==> src/rtl/mux4_rr_sched.sv <==
// -----------------------------------------------------------------------------
// mux4_rr_sched
// Round-robin scheduler for a shared external 4:1 mux (inputs a,b,c,d; selects
// x,y). Grants one requester at a time for a bounded burst, then passes
// ownership to the next requester in circular order.
//
// Ports
//   clk       in   1      rising-edge clock
//   rst       in   1      synchronous active-high reset
//   req       in   4      requests, bit0=a bit1=b bit2=c bit3=d
//   grant     out  4      registered one-hot grant, zero when idle
//   x         out  1      mux select, owner index bit0 (held while idle)
//   y         out  1      mux select, owner index bit1 (held while idle)
//   busy      out  1      high while a grant is active
//   hold_cnt  out  CNT_W  cycles into the current grant (1..HOLD_MAX), 0 idle
// -----------------------------------------------------------------------------
module mux4_rr_sched #(
  parameter int HOLD_MAX = 4,
  parameter int CNT_W    = 4
) (
  input  logic             clk,
  input  logic             rst,
  input  logic [3:0]       req,
  output logic [3:0]       grant,
  output logic             x,
  output logic             y,
  output logic             busy,
  output logic [CNT_W-1:0] hold_cnt
);

  localparam logic [CNT_W-1:0] HOLD_MAX_C = CNT_W'(HOLD_MAX);
  localparam logic [CNT_W-1:0] CNT_ONE    = CNT_W'(1);
  localparam logic [CNT_W-1:0] CNT_ZERO   = CNT_W'(0);

  typedef enum logic [0:0] {
    IDLE = 1'b0,
    BUSY = 1'b1
  } state_t;

  state_t           state_r;
  state_t           state_nx_s;
  logic [1:0]       ptr_r;
  logic [1:0]       ptr_nx_s;
  logic [3:0]       grant_nx_s;
  logic             x_nx_s;
  logic             y_nx_s;
  logic [CNT_W-1:0] hold_nx_s;
  logic [1:0]       owner_s;
  logic [1:0]       win_s;
  logic             release_s;

  // First set request bit scanning circularly from the pointer.
  function automatic logic [1:0] pick_winner(input logic [3:0] r, input logic [1:0] p);
    logic [1:0] idx;
    logic [1:0] win;
    logic       found;
    win   = p;
    found = 1'b0;
    for (int k = 0; k < 4; k++) begin
      idx = p + 2'(k);
      if (!found && r[idx]) begin
        win   = idx;
        found = 1'b1;
      end else begin
        found = found;
      end
    end
    return win;
  endfunction

  // The selects always hold the owner index while a grant is active.
  assign owner_s   = {y, x};
  assign win_s     = pick_winner(req, ptr_r);
  assign release_s = !req[owner_s] || (hold_cnt == HOLD_MAX_C);

  // Next-state and next-output decode.
  always_comb begin
    state_nx_s = state_r;
    ptr_nx_s   = ptr_r;
    grant_nx_s = grant;
    x_nx_s     = x;
    y_nx_s     = y;
    hold_nx_s  = hold_cnt;
    case (state_r)
      IDLE: begin
        if (req != 4'b0000) begin
          state_nx_s = BUSY;
          grant_nx_s = 4'b0001 << win_s;
          x_nx_s     = win_s[0];
          y_nx_s     = win_s[1];
          hold_nx_s  = CNT_ONE;
          ptr_nx_s   = win_s + 2'd1;
        end else begin
          state_nx_s = IDLE;
        end
      end
      BUSY: begin
        if (!release_s) begin
          hold_nx_s = hold_cnt + CNT_ONE;
        end else if (req != 4'b0000) begin
          // Owner is already demoted by the pointer, so it only wins if alone.
          state_nx_s = BUSY;
          grant_nx_s = 4'b0001 << win_s;
          x_nx_s     = win_s[0];
          y_nx_s     = win_s[1];
          hold_nx_s  = CNT_ONE;
          ptr_nx_s   = win_s + 2'd1;
        end else begin
          // Selects keep their value so the mux does not glitch back to a.
          state_nx_s = IDLE;
          grant_nx_s = 4'b0000;
          hold_nx_s  = CNT_ZERO;
        end
      end
      default: begin
        state_nx_s = IDLE;
        grant_nx_s = 4'b0000;
        hold_nx_s  = CNT_ZERO;
      end
    endcase
  end

  // State, pointer and registered outputs with synchronous reset.
  always_ff @(posedge clk) begin
    if (rst) begin
      state_r  <= IDLE;
      ptr_r    <= 2'd0;
      grant    <= 4'b0000;
      x        <= 1'b0;
      y        <= 1'b0;
      busy     <= 1'b0;
      hold_cnt <= CNT_ZERO;
    end else begin
      state_r  <= state_nx_s;
      ptr_r    <= ptr_nx_s;
      grant    <= grant_nx_s;
      x        <= x_nx_s;
      y        <= y_nx_s;
      busy     <= (state_nx_s == BUSY);
      hold_cnt <= hold_nx_s;
    end
  end

endmodule

==> config.mk <==
export PLATFORM = ihp-sg13g2
export DESIGN_NAME = mux4_rr_sched
export DESIGN_NICKNAME = d
export VERILOG_FILES = /design/src/rtl/mux4_rr_sched.sv
export SDC_FILE = /design/constraint.sdc
export NUM_CORES = 1
export LEC_CHECK = 0
export CORE_AREA = 20 20 83 86
export DETAILED_ROUTE_END_ITERATION = 10
export DIE_AREA = 0 0 103 106
export DONT_BUFFER_PORTS = 1
export PLACE_DENSITY = 0.57
export SYNTH_ARGS = -nofsm -noshare
export SYNTH_HDL_FRONTEND = slang
export SYNTH_SLANG_ARGS = --single-unit
export TNS_END_PERCENT = 30
==> constraint.sdc <==
create_clock -name clk -period 3.6 [get_ports clk]
set_clock_uncertainty 0.1 [all_clocks]
set_input_delay 0.36 -clock clk [delete_from_list [all_inputs] [get_ports clk]]
set_output_delay 0.36 -clock clk [all_outputs]
set_load 0.005 [all_outputs]
==> ihp-sg13g2_excerpts/config.mk <==
# Some lines of ihp-sg13g2/config.mk
# A value set with ?= is a default, which the design's own settings replace.
export DONT_USE_CELLS += \
sg13g2_lgcp_1 \
sg13g2_sighold \
sg13g2_slgcp_1 \
sg13g2_dfrbp_2
export MIN_ROUTING_LAYER    ?= Metal2
export MAX_ROUTING_LAYER    ?= Metal5
==> ihp-sg13g2_excerpts/tech.lef <==
# Some lines of ihp-sg13g2/lef/sg13g2_tech.lef
LAYER Metal1
  TYPE ROUTING ;
  DIRECTION HORIZONTAL ;
  PITCH 0.42 ;
  WIDTH 0.16 ;
END Metal1
LAYER Metal2
  TYPE ROUTING ;
  DIRECTION VERTICAL ;
  PITCH 0.48 ;
  WIDTH 0.20 ;
END Metal2
LAYER Metal3
  TYPE ROUTING ;
  DIRECTION HORIZONTAL ;
  PITCH 0.42 ;
  WIDTH 0.20 ;
END Metal3
LAYER Metal4
  TYPE ROUTING ;
  DIRECTION VERTICAL ;
  PITCH 0.48 ;
  WIDTH 0.20 ;
END Metal4
LAYER Metal5
  TYPE ROUTING ;
  DIRECTION HORIZONTAL ;
  PITCH 0.42 ;
  WIDTH 0.20 ;
END Metal5
# Some lines of ihp-sg13g2/lef/sg13g2_stdcell.lef
SITE CoreSite
  CLASS CORE ;
  SIZE 0.48 BY 3.78 ;
END CoreSite
==> ihp-sg13g2_excerpts/setRC.tcl <==
# Some lines of ihp-sg13g2/setRC.tcl
# Resistance in kohm and capacitance in pF, per um of wire. Final timing uses extracted values instead.
set_layer_rc -layer Metal2 -resistance 2.53519E-03 -capacitance 1.69121E-04
set_layer_rc -layer Metal3 -resistance 1.54329E-03 -capacitance 1.82832E-04
set_layer_rc -layer Metal4 -resistance 6.31424E-04 -capacitance 1.66454E-04
set_layer_rc -layer Metal5 -resistance 6.84051E-04 -capacitance 8.57431E-05
set_wire_rc -signal -resistance 2.07259E-03 -capacitance 1.73072E-04
set_wire_rc -clock -resistance 2.48603E-03 -capacitance 1.44812E-04
==> ihp-sg13g2_excerpts/cells.lib <==
/* Parts of the Liberty data used for synthesis and timing (excerpt, values as in the source).
   Cells: for some kinds of gate, the type with the most instances after synthesis of run 1. Some
   cells of the worst setup path after layout of run 1 are included. Some of that path's arcs have
   their delay table, with only the index points near the path's slews and loads. Of an arc's
   conditions, only those that set its delay on the path are kept. The other tables are samples, cut
   to their first index points. Other cells, attributes and tables are omitted. */
/* ihp-sg13g2/lib/sg13g2_stdcell_typ_1p20V_25C.lib */
library (sg13g2_stdcell_typ_1p20V_25C) {
  delay_model : table_lookup;
  capacitive_load_unit (1,pf);
  leakage_power_unit : "1pW";
  time_unit : "1ns";
  voltage_unit : "1V";
  nom_temperature : 25;
  nom_voltage : 1.2;
  operating_conditions (sg13g2_stdcell_typ_1p20V_25C) {
    process : 1;
    temperature : 25;
    voltage : 1.2;
  }
  power_lut_template (POWER_7x7ds1) {
    variable_1 : input_transition_time;
    variable_2 : total_output_net_capacitance;
  }
  lu_table_template (TIMING_DELAY_7x7ds1) {
    variable_1 : input_net_transition;
    variable_2 : total_output_net_capacitance;
  }
  power_lut_template (passive_POWER_7x1ds1) {
    variable_1 : input_transition_time;
  }
  cell (sg13g2_a21oi_1) {
    area : 9.072;
    cell_leakage_power : 114.477;
    pin (Y) {
      direction : "output";
      function : "!((A1*A2)+B1)";
      max_capacitance : 0.3;
      internal_power () {
        related_pin : "B1";
        rise_power (POWER_7x7ds1) {
          index_1 ("0.0186, 0.0966");
          index_2 ("0.001, 0.0234, 0.039");
          values ( \
            "0.00220478, 0.00264468, 0.0026041", \
            "0.00214634, 0.00240001, 0.00244723" \
          );
        }
      }
    }
    pin (A1) {
      direction : "input";
      capacitance : 0.00301392;
      rise_capacitance : 0.00298592;
      fall_capacitance : 0.00304192;
    }
    pin (A2) {
      direction : "input";
      capacitance : 0.00304949;
      rise_capacitance : 0.00309582;
      fall_capacitance : 0.00300316;
    }
    pin (B1) {
      direction : "input";
      capacitance : 0.00287829;
      rise_capacitance : 0.0029488;
      fall_capacitance : 0.00280779;
    }
  }
  cell (sg13g2_a21oi_2) {
    area : 14.5152;
    pin (Y) {
      direction : "output";
      function : "!((A1*A2)+B1)";
      max_capacitance : 0.6;
      timing () {
        related_pin : "A2";
        timing_sense : negative_unate;
        timing_type : combinational;
        cell_rise (TIMING_DELAY_7x7ds1) {
          index_1 ("0.0186, 0.0966");
          index_2 ("0.001, 0.0468, 0.078");
          values ( \
            "0.0509954, 0.185723, 0.276053", \
            "0.0785486, 0.218856, 0.309313" \
          );
        }
      }
    }
    pin (A1) {
      direction : "input";
      capacitance : 0.00581304;
      rise_capacitance : 0.00575811;
      fall_capacitance : 0.00586796;
    }
    pin (A2) {
      direction : "input";
      capacitance : 0.00608028;
      rise_capacitance : 0.00617136;
      fall_capacitance : 0.0059892;
    }
    pin (B1) {
      direction : "input";
      capacitance : 0.00564011;
      rise_capacitance : 0.00578165;
      fall_capacitance : 0.00549856;
    }
  }
  cell (sg13g2_dfrbpq_1) {
    area : 48.9888;
    cell_leakage_power : 510.516;
    pin (Q) {
      direction : "output";
      function : "IQ";
      max_capacitance : 0.3;
    }
    pin (CLK) {
      direction : "input";
      capacitance : 0.00276968;
      rise_capacitance : 0.00296935;
      fall_capacitance : 0.00253673;
      internal_power () {
        rise_power (passive_POWER_7x1ds1) {
          index_1 ("0.0186, 0.0966, 0.174");
          values ( \
            "0.0110468, 0.0106605, 0.0106869" \
          );
        }
      }
    }
    pin (D) {
      direction : "input";
      capacitance : 0.00141962;
      rise_capacitance : 0.00140953;
      fall_capacitance : 0.00142972;
    }
    pin (RESET_B) {
      direction : "input";
      capacitance : 0.00508666;
      rise_capacitance : 0.00509659;
      fall_capacitance : 0.00507838;
    }
    ff (IQ,IQN) {
      clear : "RESET_B'";
      clocked_on : "CLK";
      next_state : "D";
    }
  }
  cell (sg13g2_inv_1) {
    area : 5.4432;
    cell_leakage_power : 63.0032;
    pin (Y) {
      direction : "output";
      function : "!(A)";
      max_capacitance : 0.3;
    }
    pin (A) {
      direction : "input";
      capacitance : 0.00286745;
      rise_capacitance : 0.0029192;
      fall_capacitance : 0.00281571;
    }
  }
  cell (sg13g2_mux2_1) {
    area : 18.144;
    pin (X) {
      direction : "output";
      function : "(!S*A0)+(S*A1)";
      max_capacitance : 0.3;
      timing () {
        related_pin : "S";
        timing_sense : negative_unate;
        timing_type : combinational;
        when : "(A0 * !A1)";
        cell_fall (TIMING_DELAY_7x7ds1) {
          index_1 ("0.0966, 0.174, 0.3294");
          index_2 ("0.001, 0.0234, 0.039");
          values ( \
            "0.171992, 0.237997, 0.274246", \
            "0.193266, 0.259153, 0.295551", \
            "0.223782, 0.289763, 0.326061" \
          );
        }
      }
    }
    pin (A0) {
      direction : "input";
      capacitance : 0.00278055;
      rise_capacitance : 0.00282301;
      fall_capacitance : 0.00273808;
    }
    pin (A1) {
      direction : "input";
      capacitance : 0.00288461;
      rise_capacitance : 0.0029269;
      fall_capacitance : 0.00284232;
    }
    pin (S) {
      direction : "input";
      capacitance : 0.00505031;
      rise_capacitance : 0.00509659;
      fall_capacitance : 0.00500403;
    }
  }
  cell (sg13g2_nand2_1) {
    area : 7.2576;
    cell_leakage_power : 81.2456;
    pin (Y) {
      direction : "output";
      function : "!(A*B)";
      max_capacitance : 0.3;
    }
    pin (A) {
      direction : "input";
      capacitance : 0.00288593;
      rise_capacitance : 0.00292764;
      fall_capacitance : 0.00284422;
    }
    pin (B) {
      direction : "input";
      capacitance : 0.00297812;
      rise_capacitance : 0.00309603;
      fall_capacitance : 0.0028602;
    }
  }
  cell (sg13g2_nor2_1) {
    area : 7.2576;
    cell_leakage_power : 82.9235;
    pin (Y) {
      direction : "output";
      function : "!(A+B)";
      max_capacitance : 0.3;
    }
    pin (A) {
      direction : "input";
      capacitance : 0.00304068;
      rise_capacitance : 0.00301218;
      fall_capacitance : 0.00306918;
    }
    pin (B) {
      direction : "input";
      capacitance : 0.00291906;
      rise_capacitance : 0.00299277;
      fall_capacitance : 0.00284534;
    }
  }
  cell (sg13g2_o21ai_1) {
    area : 9.072;
    pin (Y) {
      direction : "output";
      function : "!((A1+A2)*B1)";
      max_capacitance : 0.3;
      timing () {
        related_pin : "A1";
        timing_sense : negative_unate;
        timing_type : combinational;
        cell_fall (TIMING_DELAY_7x7ds1) {
          index_1 ("0.174, 0.3294");
          index_2 ("0.0234, 0.039");
          values ( \
            "0.206298, 0.274053", \
            "0.254549, 0.329951" \
          );
        }
      }
    }
    pin (A1) {
      direction : "input";
      capacitance : 0.00337155;
      rise_capacitance : 0.00346418;
      fall_capacitance : 0.00327892;
    }
    pin (A2) {
      direction : "input";
      capacitance : 0.0033406;
      rise_capacitance : 0.00352754;
      fall_capacitance : 0.00315366;
    }
    pin (B1) {
      direction : "input";
      capacitance : 0.00320963;
      rise_capacitance : 0.00329962;
      fall_capacitance : 0.00311964;
    }
  }
  cell (sg13g2_or3_1) {
    area : 12.7008;
    pin (X) {
      direction : "output";
      function : "(A+B+C)";
      max_capacitance : 0.3;
      timing () {
        related_pin : "A";
        timing_sense : positive_unate;
        timing_type : combinational;
        cell_fall (TIMING_DELAY_7x7ds1) {
          index_1 ("0.174, 0.3294, 0.6408");
          index_2 ("0.001, 0.0234, 0.039");
          values ( \
            "0.178827, 0.255109, 0.293378", \
            "0.206622, 0.286128, 0.324857", \
            "0.24427, 0.330144, 0.37013" \
          );
        }
      }
    }
    pin (A) {
      direction : "input";
      capacitance : 0.00259423;
      rise_capacitance : 0.00260481;
      fall_capacitance : 0.00258366;
    }
    pin (B) {
      direction : "input";
      capacitance : 0.00252763;
      rise_capacitance : 0.00256438;
      fall_capacitance : 0.00249088;
    }
    pin (C) {
      direction : "input";
      capacitance : 0.00240308;
      rise_capacitance : 0.00249939;
      fall_capacitance : 0.00230678;
    }
  }
}
======== After elaboration in Yosys (flattened, before gate mapping) ========
Index checks and enable logic that the tools add are counted.
storage, ports and cells
  register bits after elaboration ......... 13
  input bits .............................. 6
  output and inout port bits .............. 11
  word-level logic and storage cells ...... 67
cells by class
  $add $sub $neg .......................... 5
  magnitude comparators ................... 5
  eq/ne operators ......................... 3
  shift operators ......................... 1
  mux-type cells .......................... 36
  bitwise logic cells ..................... 1
  reductions and logical operators ........ 10
operator list
  kind                   count
  $mux W4                5
  $pmux W4 S2            2
  $lt A2 B3 Y1 const B   5
  $mux W1                15
  $bmux W1 S2            5
  $mux W2                5
  $pmux W1 S2            3
  $add A2 B1 Y2 const B  2
  $add A2 B2 Y2 const B  2
  $add A4 B1 Y4 const B  1
  $eq A4 B3 Y1 const B   1
  $logic_not A1 Y1       4
  $pmux W2 S2            1
  $reduce_bool A4 Y1     1
  $shl A1 B2 Y4 const A  1
  $logic_and A1 B1 Y1    3
  $ne A2 B1 Y1 const B   1
  $ne A2 B2 Y1 const B   1
  $reduce_and A2 Y1      1
  $logic_or A1 B1 Y1     1
  $not A1 Y1             1

======== Longest topological paths before layout ========
Gate-level depths: netlist of run 1.
  depth after elaboration ................. 16
  depth in mapped cells ................... 5
  mapped depth without buffers ............ 5

======== Least setup slack after synthesis of run 1 ========
OpenSTA, ideal clock, no wires.
  kind .................................... input-to-reg
  start point ............................. input req[0]
  end point ............................... register grant[0]
  library setup time ...................... 121 ps
  arrival time ............................ 1068 ps
  required time ........................... 3379 ps
  slack ................................... 2311 ps
  stages .................................. 5
  path buffers ............................ 0
  cell sequence ........................... mux2_1 -> a22oi_1 -> o21ai_1 -> or3_1 -> a21oi_2
on the way
  cells in the longest elaborated chain, start to end .. 16
  elaborated cells between the ends (all ways) .. 33
  those cells by class .................... 2 x eq/ne; 1 x shift; 20 x mux; 10 x reduce/logical
ends and longest elaborated chain
  what                           RTL line  RTL
  start, declared                23        input logic [3:0] req,
  $bmux W1 S2                    61        if (!found && r[idx]) begin
  $mux W1 (not written as such)  61
  $mux W1                        61
  $logic_not A1 Y1               61
  $logic_and A1 B1 Y1            61
  $mux W1                        61
  $logic_not A1 Y1               61
  $logic_and A1 B1 Y1            61
  $mux W1                        61
  $logic_not A1 Y1               61
  $logic_and A1 B1 Y1            61
  $mux W2                        61
  $shl A1 B2 Y4                  88, 103
  $mux W4                        100       end else if (req != 4'b0000) begin
  $mux W4                        98        if (!release_s) begin
  $pmux W4 S2                    84        case (state_r)
  end signal, assigned           136       grant <= grant_nx_s;
  end, declared                  24        output logic [3:0] grant,
Parallel ways exist; a longest one is shown, timed or not. The select of a mux whose other input is x is not followed.
A chain may end at the register's enable or synchronous reset.

======== Worst setup path after layout of run 1 ========
  start point ............................. register x
  end point ............................... register grant[0]
on the way
  cells in the longest elaborated chain, start to end .. 6
ends and longest elaborated chain
  what                                RTL line  RTL
  start, declared                     25        output logic x,
  start signal, assigned              137       x <= x_nx_s;
  $bmux W1 S2                         74        assign release_s = !req[owner_s] || (hold_cnt == HOLD_MAX_C);
  $mux W1 (not written as such)       74
  $logic_not A1 Y1                    74
  $logic_or A1 B1 Y1                  74
  $ne A2 B1 Y1 (no source line)       --
  $reduce_and A2 Y1 (no source line)  --
No other way between the ends. The select of a mux whose other input is x is not followed.

======== The excerpt's cells in the synthesized netlist of run 1 ========
instances and area
  cell                           count  total area (µm²)
  dfrbpq_1                       13     636.9
  a21oi_1                        10     90.7
  nand2_1                        8      58.1
  inv_1                          8      43.5
  nor2_1                         6      43.5
  o21ai_1                        5      45.4
  or3_1                          3      38.1
  mux2_1                         2      36.3
  a21oi_2                        1      14.5
  types not in the excerpt (17)  36     393.6
  total                          92     1400.6

======== Cell delays on the worst setup path of the routed design of run 1 ========
Extracted parasitics: loads include the wires, and delays are computed at the effective capacitance, not at the whole load.
start of the path
  kind .................................... reg-to-reg
  launch clock arrival .................... 0.1697 ns
arcs
  cell      timing arc  transitions   input wire delay (ns)  input slew (ns)  fanout  load (pF)  cell delay (ns)
  dfrbpq_1  CLK -> Q    rise -> rise  0.0000                 0.0760           4       0.0251     0.2541
  mux2_1    S -> X      rise -> fall  0.0003                 0.1078           2       0.0092     0.1991
  a22oi_1   B1 -> Y     fall -> rise  0.0001                 0.0507           5       0.0201     0.1841
  o21ai_1   A1 -> Y     rise -> fall  0.0001                 0.1996           8       0.0289     0.2384
  or3_1     A -> X      fall -> fall  0.0004                 0.1993           1       0.0062     0.2012
  a21oi_2   A2 -> Y     fall -> rise  0.0000                 0.0440           1       0.0029     0.0656
end of the path
  arrival time ............................ 1.3131 ns
  required time ........................... 3.5526 ns
  slack ................................... 2.2396 ns

==> results of run 1 <==
[power by group through the flow]
| stage | Sequential [mW] | Combinational, mW | Clock (mW) |
|---|---|---|---|
| 3_3_place_gp | 0.239 | 0.0647 | 0 |
| 5_1_grt | 0.236 | 0.0745 | 0.0538 |
| 4_1_cts | 0.234 | 0.0655 | 0.0491 |
| 3_5_place_dp | 0.238 | 0.0652 | 0 |
| 2_1_floorplan | 0.232 | 0.0567 | 0 |
| 6_report | 0.233 | 0.0652 | 0.0463 |
[routing by layer]
layer	GRT usage	part of all wire	vias up
Metal4	0	0.014	0
Metal3	0.0504	0.41	9
Metal1	-	-	346
Metal2	0.0943	0.58	278
Metal5	0	0	-
[placed cells by master, fill, tap and decap left out, types with 3 or more instances in the layout]
master,instances
nand3b_1,4
nand2_1,8
buf_2,3
or2_1,3
tiehi,13
o21ai_1,5
inv_1,9
nand2b_1,6
a21oi_1,10
nor3_1,5
or3_1,3
dfrbpq_1,13
nor2_1,6
[state kept, by name (all words and copies together) (netlist names)]
register,flops
grant,4
ptr_r,2
x,1
hold_cnt,4
state_r,1
y,1
[cell families after synthesis]
| group | count (synthesis) | share of synthesized area |
|---|---|---|
| simple gates | 44 | 0.294 |
| compound gates | 19 | 0.133 |
| flops | 13 | 0.455 |
| buf+inv | 9 | 0.0415 |
| xor+xnor | 3 | 0.0311 |
| mux | 3 | 0.0402 |
| other cells | 1 | 0.00518 |
[critical path: cells and delay by family (launching register included)]
family | cells | cell delay (ps)
AOI/OAI and AO/OA | 3 | 490
DFF | 1 | 250
muxes | 1 | 200
and+or+nand+nor | 1 | 200
[worst max-delay path by stage]
stage / endpoint / slack [ps]
after floorplan: grant[0]$_SDFFE_PP0P_ / 2310
after global placement: grant[1]$_SDFFE_PP0P_ / 2130
after detailed placement: grant[0]$_SDFFE_PP0P_ / 2140
after CTS: grant[0]$_SDFFE_PP0P_ / 2220
after global routing: ptr_r[0]$_SDFFE_PP0P_ / 2090
final: grant[0]$_SDFFE_PP0P_ / 2240
[final cells by class]
type | count | share of cell area
multi-input cells | 69 | 0.464
tie cells | 13 | 0.0627
flip-flops and latches | 13 | 0.423
clock inverters | 1 | 0.00361
clock buffers | 3 | 0.0181
inverters | 8 | 0.0289
==> results.sh, run 1 <==
export IMPL_rsz0062_at_grt="no"
export IMPL_fp_dieH_microns=106
export IMPL_num_rows=16
export IMPL_worstReg2RegEnd="grant[0]$_SDFFE_PP0P_"
export IMPL_pre_cts_slack_ps=2140
export IMPL_r2r_cells=5
export IMPL_grt_max_degree=15
export IMPL_crit_start="x$_SDFFE_PP0P_"
export IMPL_timing_fmax_ghz=0.735
export IMPL_wirelength_mm=2.43
export IMPL_hold_buffers=0
export IMPL_drive_gt1_frac=0.0467
export IMPL_post_dp_hpwl_mm=1.99
export IMPL_io_buffer_count=0
export IMPL_min_to="grant[0]$_SDFFE_PP0P_"
export IMPL_path_clk_slew_ps=80
export IMPL_ir_drop_mv=2.26
export IMPL_fillers=266
export IMPL_start_kind="register"
export IMPL_ys_types=26
export IMPL_final_hold_viol_count=0
export IMPL_insertion_delay_ps=170
export IMPL_layout_nets=114
export IMPL_route_detailed_drc=0
export IMPL_seqPwrFrac=0.676
export IMPL_synth_top_area_cell="dfrbpq_1"
export IMPL_cts_buffers=3
export IMPL_tap_cells=0
export IMPL_final_max_slew_viol_count=0
export IMPL_synth_area_top_cells="dfrbpq_1 45%, a21oi_1 6.5%, nand2_1 4.1%"
export IMPL_dp_cells=103
export IMPL_wl_metal4_microns=33
export IMPL_grtUsageTotal=0.0345
export IMPL_status="complete, no violations"
export IMPL_crit_path_max_fanout=8
export IMPL_io_pins=17
export IMPL_antenna_found_initial=0
export IMPL_slew_headroom=0.847
export IMPL_clockBufferDepth=2
export IMPL_power_mw=0.345
export IMPL_synthFlopType="dfrbpq_1"
export IMPL_hold_ws_ps=134
export IMPL_r2r_start="x$_SDFFE_PP0P_"
export IMPL_cts_sink_count=13
export IMPL_cts_setup_buffers=0
export IMPL_tightest_slew_ps=384
export IMPL_layout_setup_ws_ps=2240
export IMPL_netlist_area_sq_um=1400
export IMPL_finalCritPeriodShare=0.378
export IMPL_grt_pass1_wl_mm=4.12
export IMPL_wl_per_cell_microns=22.7
export IMPL_ys_seq_elements=13
export IMPL_placed_cell_area_sq_um=1470
export IMPL_syn_mean_instance_area_sq_um=15.2
export IMPL_ant_nets=0
export IMPL_p_sw_mw=0.0759
export IMPL_hold_class="input pin to register"
export IMPL_gr_total_overflow=0
export IMPL_drv_fanout=0
export IMPL_pwr_share_clk=0.134
export IMPL_start_util=0.371
export IMPL_chipWidth_microns=103
export IMPL_setup_tns_ps=0
export IMPL_gp_routability_congestion=0.475
export IMPL_drt_pass1_iterations=4
export IMPL_crit_type="register to register"
export IMPL_finalSetupViolations=0
export IMPL_final_util=0.399
export IMPL_core_sq_um=3770
export IMPL_leakage_nw=141
export IMPL_cp_required_ps=3550
export IMPL_crit_chain="mux2_1 > a22oi_1 > o21ai_1 > or3_1 > a21oi_2"
export IMPL_grt_pass1_vias=629
export IMPL_ys_seq_area_frac=0.455
export IMPL_yosysMostFrequentCell="dfrbpq_1"
export IMPL_final_cell_area_sq_um=1510
export IMPL_power_frac_comb=0.189
export IMPL_power_density_nw_per_um2=229
export IMPL_hold_depth=1
export IMPL_vias=633
export IMPL_die_area_sq_um=10900
export IMPL_synth_cells=92
export IMPL_seq_area_sq_um=637
export IMPL_h_tree_depth=1
export IMPL_first_iter_violations=66
export IMPL_ctsResizeCount=0
export IMPL_min_from="rst"
export IMPL_vias_per_cell=5.92
export IMPL_cp_slowest_stage_delay_ps=250
export IMPL_cts_root_buf="buf_2"
export IMPL_cts_tree="done"
export IMPL_dr_wl_metal3_microns=999
export IMPL_insertedDiodeCount=0
export IMPL_intPower_mw=0.268
export IMPL_arrival_ps=1310
export IMPL_p_sw_frac=0.220
export IMPL_cp_slowest_cell="dfrbpq_1"
export IMPL_yosys_area_top_type_share=0.455
export IMPL_areaGrowthSynthToFinish_pct=7.51
export IMPL_end_kind="register"
export IMPL_synthTopCellsByCount="13 x dfrbpq_1, 10 x a21oi_1, 8 x inv_1, 8 x nand2_1"
export IMPL_drt_metal2_wl_mm=1.40
export IMPL_multiInputGateArea_sq_um=699
export IMPL_maxCapViolations=0
export IMPL_yosys_warnings=1
export IMPL_period_needed_ps=1360
export IMPL_stdcell_count=107
export IMPL_regToRegSetupSlack_ps=2240
No activity file was read; power rests on OpenSTA's default activity.
==> run 2: changes to the inputs <==
--- a/config.mk
+++ b/config.mk
@@ -9,7 +9,7 @@
 export DETAILED_ROUTE_END_ITERATION = 10
 export DIE_AREA = 0 0 103 106
 export DONT_BUFFER_PORTS = 1
-export PLACE_DENSITY = 0.57
+export PLACE_DENSITY = 0.59
 export SYNTH_ARGS = -nofsm -noshare
 export SYNTH_HDL_FRONTEND = slang
 export SYNTH_SLANG_ARGS = --single-unit
==> constraint.sdc (replaced) <==
create_clock -name clk -period 1.1 [get_ports clk]
set_clock_uncertainty 0.1 [all_clocks]
set_input_delay 0.11 -clock clk [delete_from_list [all_inputs] [get_ports clk]]
set_output_delay 0.11 -clock clk [all_outputs]
set_load 0.005 [all_outputs]
==> run 2 against run 1 <==
  * The flow now finishes with violations (negative hold slack, negative setup slack)
  * Die area did not move
  * Final cell count up 24%
  * Sequential cell count unchanged
  * Clock-buffer cell count is the same
  * Global-route usage is 0.48 points higher
  * Combinational power grew to 4.3 times the previous value
==> results.sh, run 2 (synthesized netlist as in run 1, its figures left out) <==
export IMPL_core_sq_um=3770
export IMPL_wl_per_cell_microns=20.2
export IMPL_final_hold_viol_count=12
export IMPL_num_rows=16
export IMPL_cp_depth=6
export IMPL_crit_start="x$_SDFFE_PP0P_"
export IMPL_post_dp_hpwl_mm=2.15
export IMPL_intPower_mw=0.916
export IMPL_insertedDiodeCount=0
export IMPL_cts_buffers=3
export IMPL_fp_dieH_microns=106
export IMPL_drt_pass1_iterations=4
export IMPL_power_frac_comb=0.234
export IMPL_final_cell_area_sq_um=1710
export IMPL_tightest_slew_ps=333
export IMPL_crit_family="compound AO/OA/AOI/OAI gates"
export IMPL_crit_chain="mux2_1 > a22oi_1 > o21ai_1 > buf_2 > nand3b_1 > a21oi_1"
export IMPL_die_area_sq_um=10900
export IMPL_gp_routability_congestion=0.495
export IMPL_first_iter_violations=36
export IMPL_period_needed_ps=1180
export IMPL_status="finished, violations left"
export IMPL_areaGrowthSynthToFinish_pct=21.9
export IMPL_chipWidth_microns=103
export IMPL_antenna_found_initial=0
export IMPL_layout_nets=140
export IMPL_wirelength_mm=2.68
export IMPL_insertion_delay_ps=180
export IMPL_drive_gt1_frac=0.0526
export IMPL_cp_slowest_stage_delay_ps=230
export IMPL_cts_root_buf="buf_2"
export IMPL_final_common_cell="buf_1"
export IMPL_vias=722
export IMPL_violations="negative hold slack, negative setup slack"
export IMPL_crit_path_max_fanout=7
export IMPL_placed_cell_area_sq_um=1640
export IMPL_hold_ws_ps=-133
export IMPL_finalSetupViolations=10
export IMPL_seqPwrFrac=0.633
export IMPL_maxCapViolations=0
export IMPL_cp_required_ps=1050
export IMPL_grt_pass1_wl_mm=4.75
export IMPL_p_sw_mw=0.271
export IMPL_slew_headroom=0.867
export IMPL_drv_fanout=0
export IMPL_rsz0062_at_grt="yes"
export IMPL_r2r_cells=6
export IMPL_power_density_nw_per_um2=695
export IMPL_min_from="rst"
export IMPL_io_pins=17
export IMPL_finalCritPeriodShare=1.07
export IMPL_ctsResizeCount=0
export IMPL_pre_cts_slack_ps=-37.6
export IMPL_crit_type="register to register"
export IMPL_final_max_slew_viol_count=0
export IMPL_grt_pass1_vias=783
export IMPL_hold_depth=1
export IMPL_h_tree_depth=1
export IMPL_tap_cells=0
export IMPL_layout_setup_ws_ps=-78.6
export IMPL_hold_buffers=1
export IMPL_io_buffer_count=0
export IMPL_path_buf_inv=1
export IMPL_cts_sink_count=13
export IMPL_gr_total_overflow=0
export IMPL_r2r_start="x$_SDFFE_PP0P_"
export IMPL_ir_drop_mv=3.46
export IMPL_route_detailed_drc=0
export IMPL_hold_class="input pin to register"
export IMPL_dp_cells=125
export IMPL_leakage_nw=128
export IMPL_end_kind="register"
export IMPL_path_clk_slew_ps=80
export IMPL_ant_nets=0
export IMPL_largestRegisters="grant x4, hold_cnt x4, ptr_r x2"
export IMPL_start_util=0.371
export IMPL_cts_tree="done"
export IMPL_p_sw_frac=0.228
export IMPL_grt_max_degree=15
export IMPL_stdcell_count=133
export IMPL_grtUsageTotal=0.0393
export IMPL_cp_slowest_cell="dfrbpq_2"
export IMPL_start_kind="register"
export IMPL_vias_per_cell=5.43
export IMPL_final_cell_mix="24 x buf_1, 13 x tiehi, 12 x dfrbpq_1, 10 x a21oi_1, 9 x inv_1"
export IMPL_timing_fmax_ghz=0.848
export IMPL_arrival_ps=1130
export IMPL_pwr_share_clk=0.133
export IMPL_clockBufferDepth=2
-- run 2: path summary, 6_finish.rpt --
check                                             end  slack, ps
worst max-delay path            grant[2]$_SDFFE_PP0P_        -80
worst min-delay path            grant[0]$_SDFFE_PP0P_       -130
worst max register to register  grant[2]$_SDFFE_PP0P_        -80
worst min register to register  grant[1]$_SDFFE_PP0P_        230
-- run 2: cell type report --
cell class                 instances  area (sq um)
fill                             262          2070
clock buffer                       3          27.2
tie                               13          94.3
multi-input combinational         69           699
timing repair buffer              26           200
clock inverter                     1          5.44
inverter                           8          43.5
sequential                        13           639
-- run 2: timing repair --
| action | CTS | global route |
|---|---|---|
| pin swaps | 8 | 3 |
| setup buffers | 2 | 1 |
| endpoints found under the hold margin | 13 | 12 |
| setup endpoints to repair | 10 | 11 |
-- run 2: metrics by stage --
stage          setup TNS (ps)  utilization  total power, mW  hold WS (ps)
2_1_floorplan            -114            -            0.947          68.7
3_3_place_gp            -58.2        0.434             1.03          69.4
3_5_place_dp             -205        0.434             1.04          68.3
4_1_cts                  -566        0.450             1.20          -136
5_1_grt                 -1460        0.452             1.26          -148
6_report                 -449        0.452             1.19          -133
-- run 2: power groups by stage --
stage	Clock, mW	Combinational (mW)	Sequential, mW
finish	0.158	0.278	0.751
global route	0.181	0.321	0.759
CTS	0.168	0.277	0.753
detailed placement	0	0.266	0.769
global placement	0	0.265	0.766
floorplan	0	0.185	0.762
-- run 2: per-layer routing --
layer	up-vias	global-route usage	routed length, microns
Metal4	0	0	54
Metal3	12	0.0616	1190
Metal5	-	0	0
Metal1	399	-	-
Metal2	311	0.102	1440
-- run 2: worst reg2reg max path: stages, from the launching register on --
cell      delay, ps
dfrbpq_2        230
mux2_1          170
a22oi_1         150
o21ai_1          90
buf_2           110
nand3b_1        120
a21oi_1          90
==> run 3: changes to the inputs <==
--- a/config.mk
+++ b/config.mk
@@ -6,9 +6,11 @@
 export NUM_CORES = 1
 export LEC_CHECK = 0
 export CORE_AREA = 20 20 83 86
+export CTS_BUF_LIST = sg13g2_buf_16
 export DETAILED_ROUTE_END_ITERATION = 10
 export DIE_AREA = 0 0 103 106
 export DONT_BUFFER_PORTS = 1
+export GPL_TIMING_DRIVEN = 0
 export PLACE_DENSITY = 0.59
 export SYNTH_ARGS = -nofsm -noshare
 export SYNTH_HDL_FRONTEND = slang
==> run 3 against run 2 <==
  * The run ends with negative setup slack unresolved
  * Worst hold slack improved by 150 ps
  * Setup slack lost 66 ps
  * Design area rose by 2.8%
  * Non-clock buffer count fell by 16
  * Largest cell class unchanged
==> results.sh, run 3 (synthesized netlist as in run 1, its figures left out) <==
export IMPL_leakage_nw=136
export IMPL_grtUsageTotal=0.0371
export IMPL_crit_chain="mux2_1 > a22oi_1 > o21ai_1 > buf_8 > or3_1 > a21oi_2"
export IMPL_post_dp_hpwl_mm=2.05
export IMPL_grt_pass1_vias=670
export IMPL_setup_tns_ps=-938
export IMPL_wirelength_mm=2.66
export IMPL_end_kind="register"
export IMPL_cp_slowest_cell="dfrbpq_2"
export IMPL_die_area_sq_um=10900
export IMPL_cp_slowest_stage_delay_ps=210
export IMPL_wl_metal4_microns=20
export IMPL_layout_setup_ws_ps=-144
export IMPL_period_needed_ps=1240
export IMPL_final_max_slew_viol_count=0
export IMPL_cts_buffers=3
export IMPL_start_kind="register"
export IMPL_drt_metal2_wl_mm=1.56
export IMPL_arrival_ps=1140
export IMPL_route_detailed_drc=0
export IMPL_layout_nets=124
export IMPL_fillers=225
export IMPL_dr_wl_metal3_mm=1.08
export IMPL_fp_dieH_microns=106
export IMPL_drive_gt1_frac=0.103
export IMPL_ir_drop_mv=3.88
export IMPL_power_mw=1.58
export IMPL_pre_cts_slack_ps=-216
export IMPL_io_buffer_count=0
export IMPL_finalCritPeriodShare=1.13
export IMPL_final_cell_mix="13 x tiehi, 12 x dfrbpq_1, 10 x a21oi_1, 9 x inv_1, 8 x nand2_1"
export IMPL_status="finished, violations left"
export IMPL_violations="negative setup slack"
export IMPL_num_rows=16
export IMPL_slew_headroom=0.869
export IMPL_insertion_delay_ps=120
export IMPL_final_common_cell="tiehi"
export IMPL_path_clk_slew_ps=20
export IMPL_io_pins=17
export IMPL_areaGrowthSynthToFinish_pct=25.3
export IMPL_start_util=0.371
export IMPL_gr_total_overflow=0
export IMPL_cts_tree="done"
export IMPL_final_util=0.465
export IMPL_rsz0062_at_grt="yes"
export IMPL_crit_type="register to register"
export IMPL_wl_per_cell_microns=22.8
export IMPL_maxCapViolations=0
export IMPL_first_iter_violations=27
export IMPL_drt_pass1_iterations=4
export IMPL_power_density_nw_per_um2=900
export IMPL_cts_root_buf="buf_16"
export IMPL_cts_sink_count=13
export IMPL_tightest_slew_ps=329
export IMPL_hold_class="input pin to register"
export IMPL_clockBufferDepth=2
export IMPL_antenna_found_initial=0
export IMPL_vias_per_cell=5.74
export IMPL_drv_fanout=0
export IMPL_gp_routability_congestion=0.487
export IMPL_h_tree_depth=1
export IMPL_vias=672
export IMPL_core_sq_um=3770
export IMPL_cp_required_ps=1000
export IMPL_crit_path_max_fanout=7
export IMPL_timing_fmax_ghz=0.804
export IMPL_grt_max_degree=9
export IMPL_final_hold_viol_count=0
export IMPL_largestRegisters="grant x4, hold_cnt x4, ptr_r x2"
export IMPL_insertedDiodeCount=0
export IMPL_tap_cells=0
export IMPL_finalSetupViolations=9
export IMPL_grt_pass1_wl_mm=4.31
export IMPL_chipWidth_microns=103
export IMPL_ant_nets=0
-- run 3: changes by cell type in the layout (fill, tap and decap cells not counted) --
| cell | delta |
|---|---|
| nor2_2 | +1 |
| buf_2 | -3 |
| nor2_1 | -1 |
| buf_4 | +1 |
| buf_16 | +3 |
| buf_1 | -19 |
| nor4_1 | -1 |
| buf_8 | +2 |
| nor4_2 | +1 |
-- run 3: repair_timing --
action / in CTS / in global routing
pin swaps: 4 / 7
cloned: 0 / 0
hold buffers: 1 / 0
resized for setup: 3 / 2
setup buffers: 6 / 1
setup endpoints to repair: 10 / 11
endpoints found under the hold margin: 2 / 0
-- run 3: path summary, 6_finish.rpt --
kind                               from               endpoint  slack, ps  cells after the start
setup / recovery         x$_SDFFE_PP0P_  grant[0]$_SDFFE_PP0P_       -140                      6
hold / removal                      rst  ptr_r[1]$_SDFFE_PP0P_         20                      2
setup reg to reg         x$_SDFFE_PP0P_  grant[0]$_SDFFE_PP0P_       -140                      6
hold reg to reg   grant[2]$_SDFFE_PP0P_  grant[2]$_SDFFE_PP0P_        220                      2
-- run 3: final cells by class --
class                   instances  area [sq um]  area share
flip-flops and latches         13           639       0.364
inverters                       8          43.5      0.0248
clock buffers                   3           136      0.0776
tie cells                      13          94.3      0.0538
clock inverters                 1          5.44     0.00310
multi-input cells              69           713       0.406
plain buffers                   1          14.5     0.00827
repair buffers                  9           109      0.0620
-- run 3: critical path, delay by kind of cell (launching register included) --
kind	cells	cell delay [ps]
AOI/OAI and AO/OA	3	360
DFF	1	210
and+or+nand+nor	1	140
buffers and inverters	1	110
muxes	1	190
-- run 3: where the power goes --
part	internal [mW]	total [mW]	switching (mW)
combinational	0.139	0.267	0.128
sequential	0.727	0.772	0.0451
clock	0.400	0.539	0.139
total	1.27	1.58	0.312
-- run 3: metal layers --
layer | GRT usage | vias to the layer above | share of wire
Metal1 | - | 365 | -
Metal2 | 0.103 | 299 | 0.59
Metal3 | 0.0527 | 8 | 0.41
Metal4 | 0 | 0 | 0.0075
Metal5 | 0 | - | 0
-- run 3: stage by stage --
stage | hold WS [ps] | instance area, sq um | std cells
floorplan | 68.7 | 1490 | 104
global placement | 73.8 | 1490 | 104
CTS | 17.4 | 1740 | 116
detailed placement | 72.6 | 1500 | 105
finish | 21.6 | 1750 | 117
global route | 28.0 | 1750 | 117
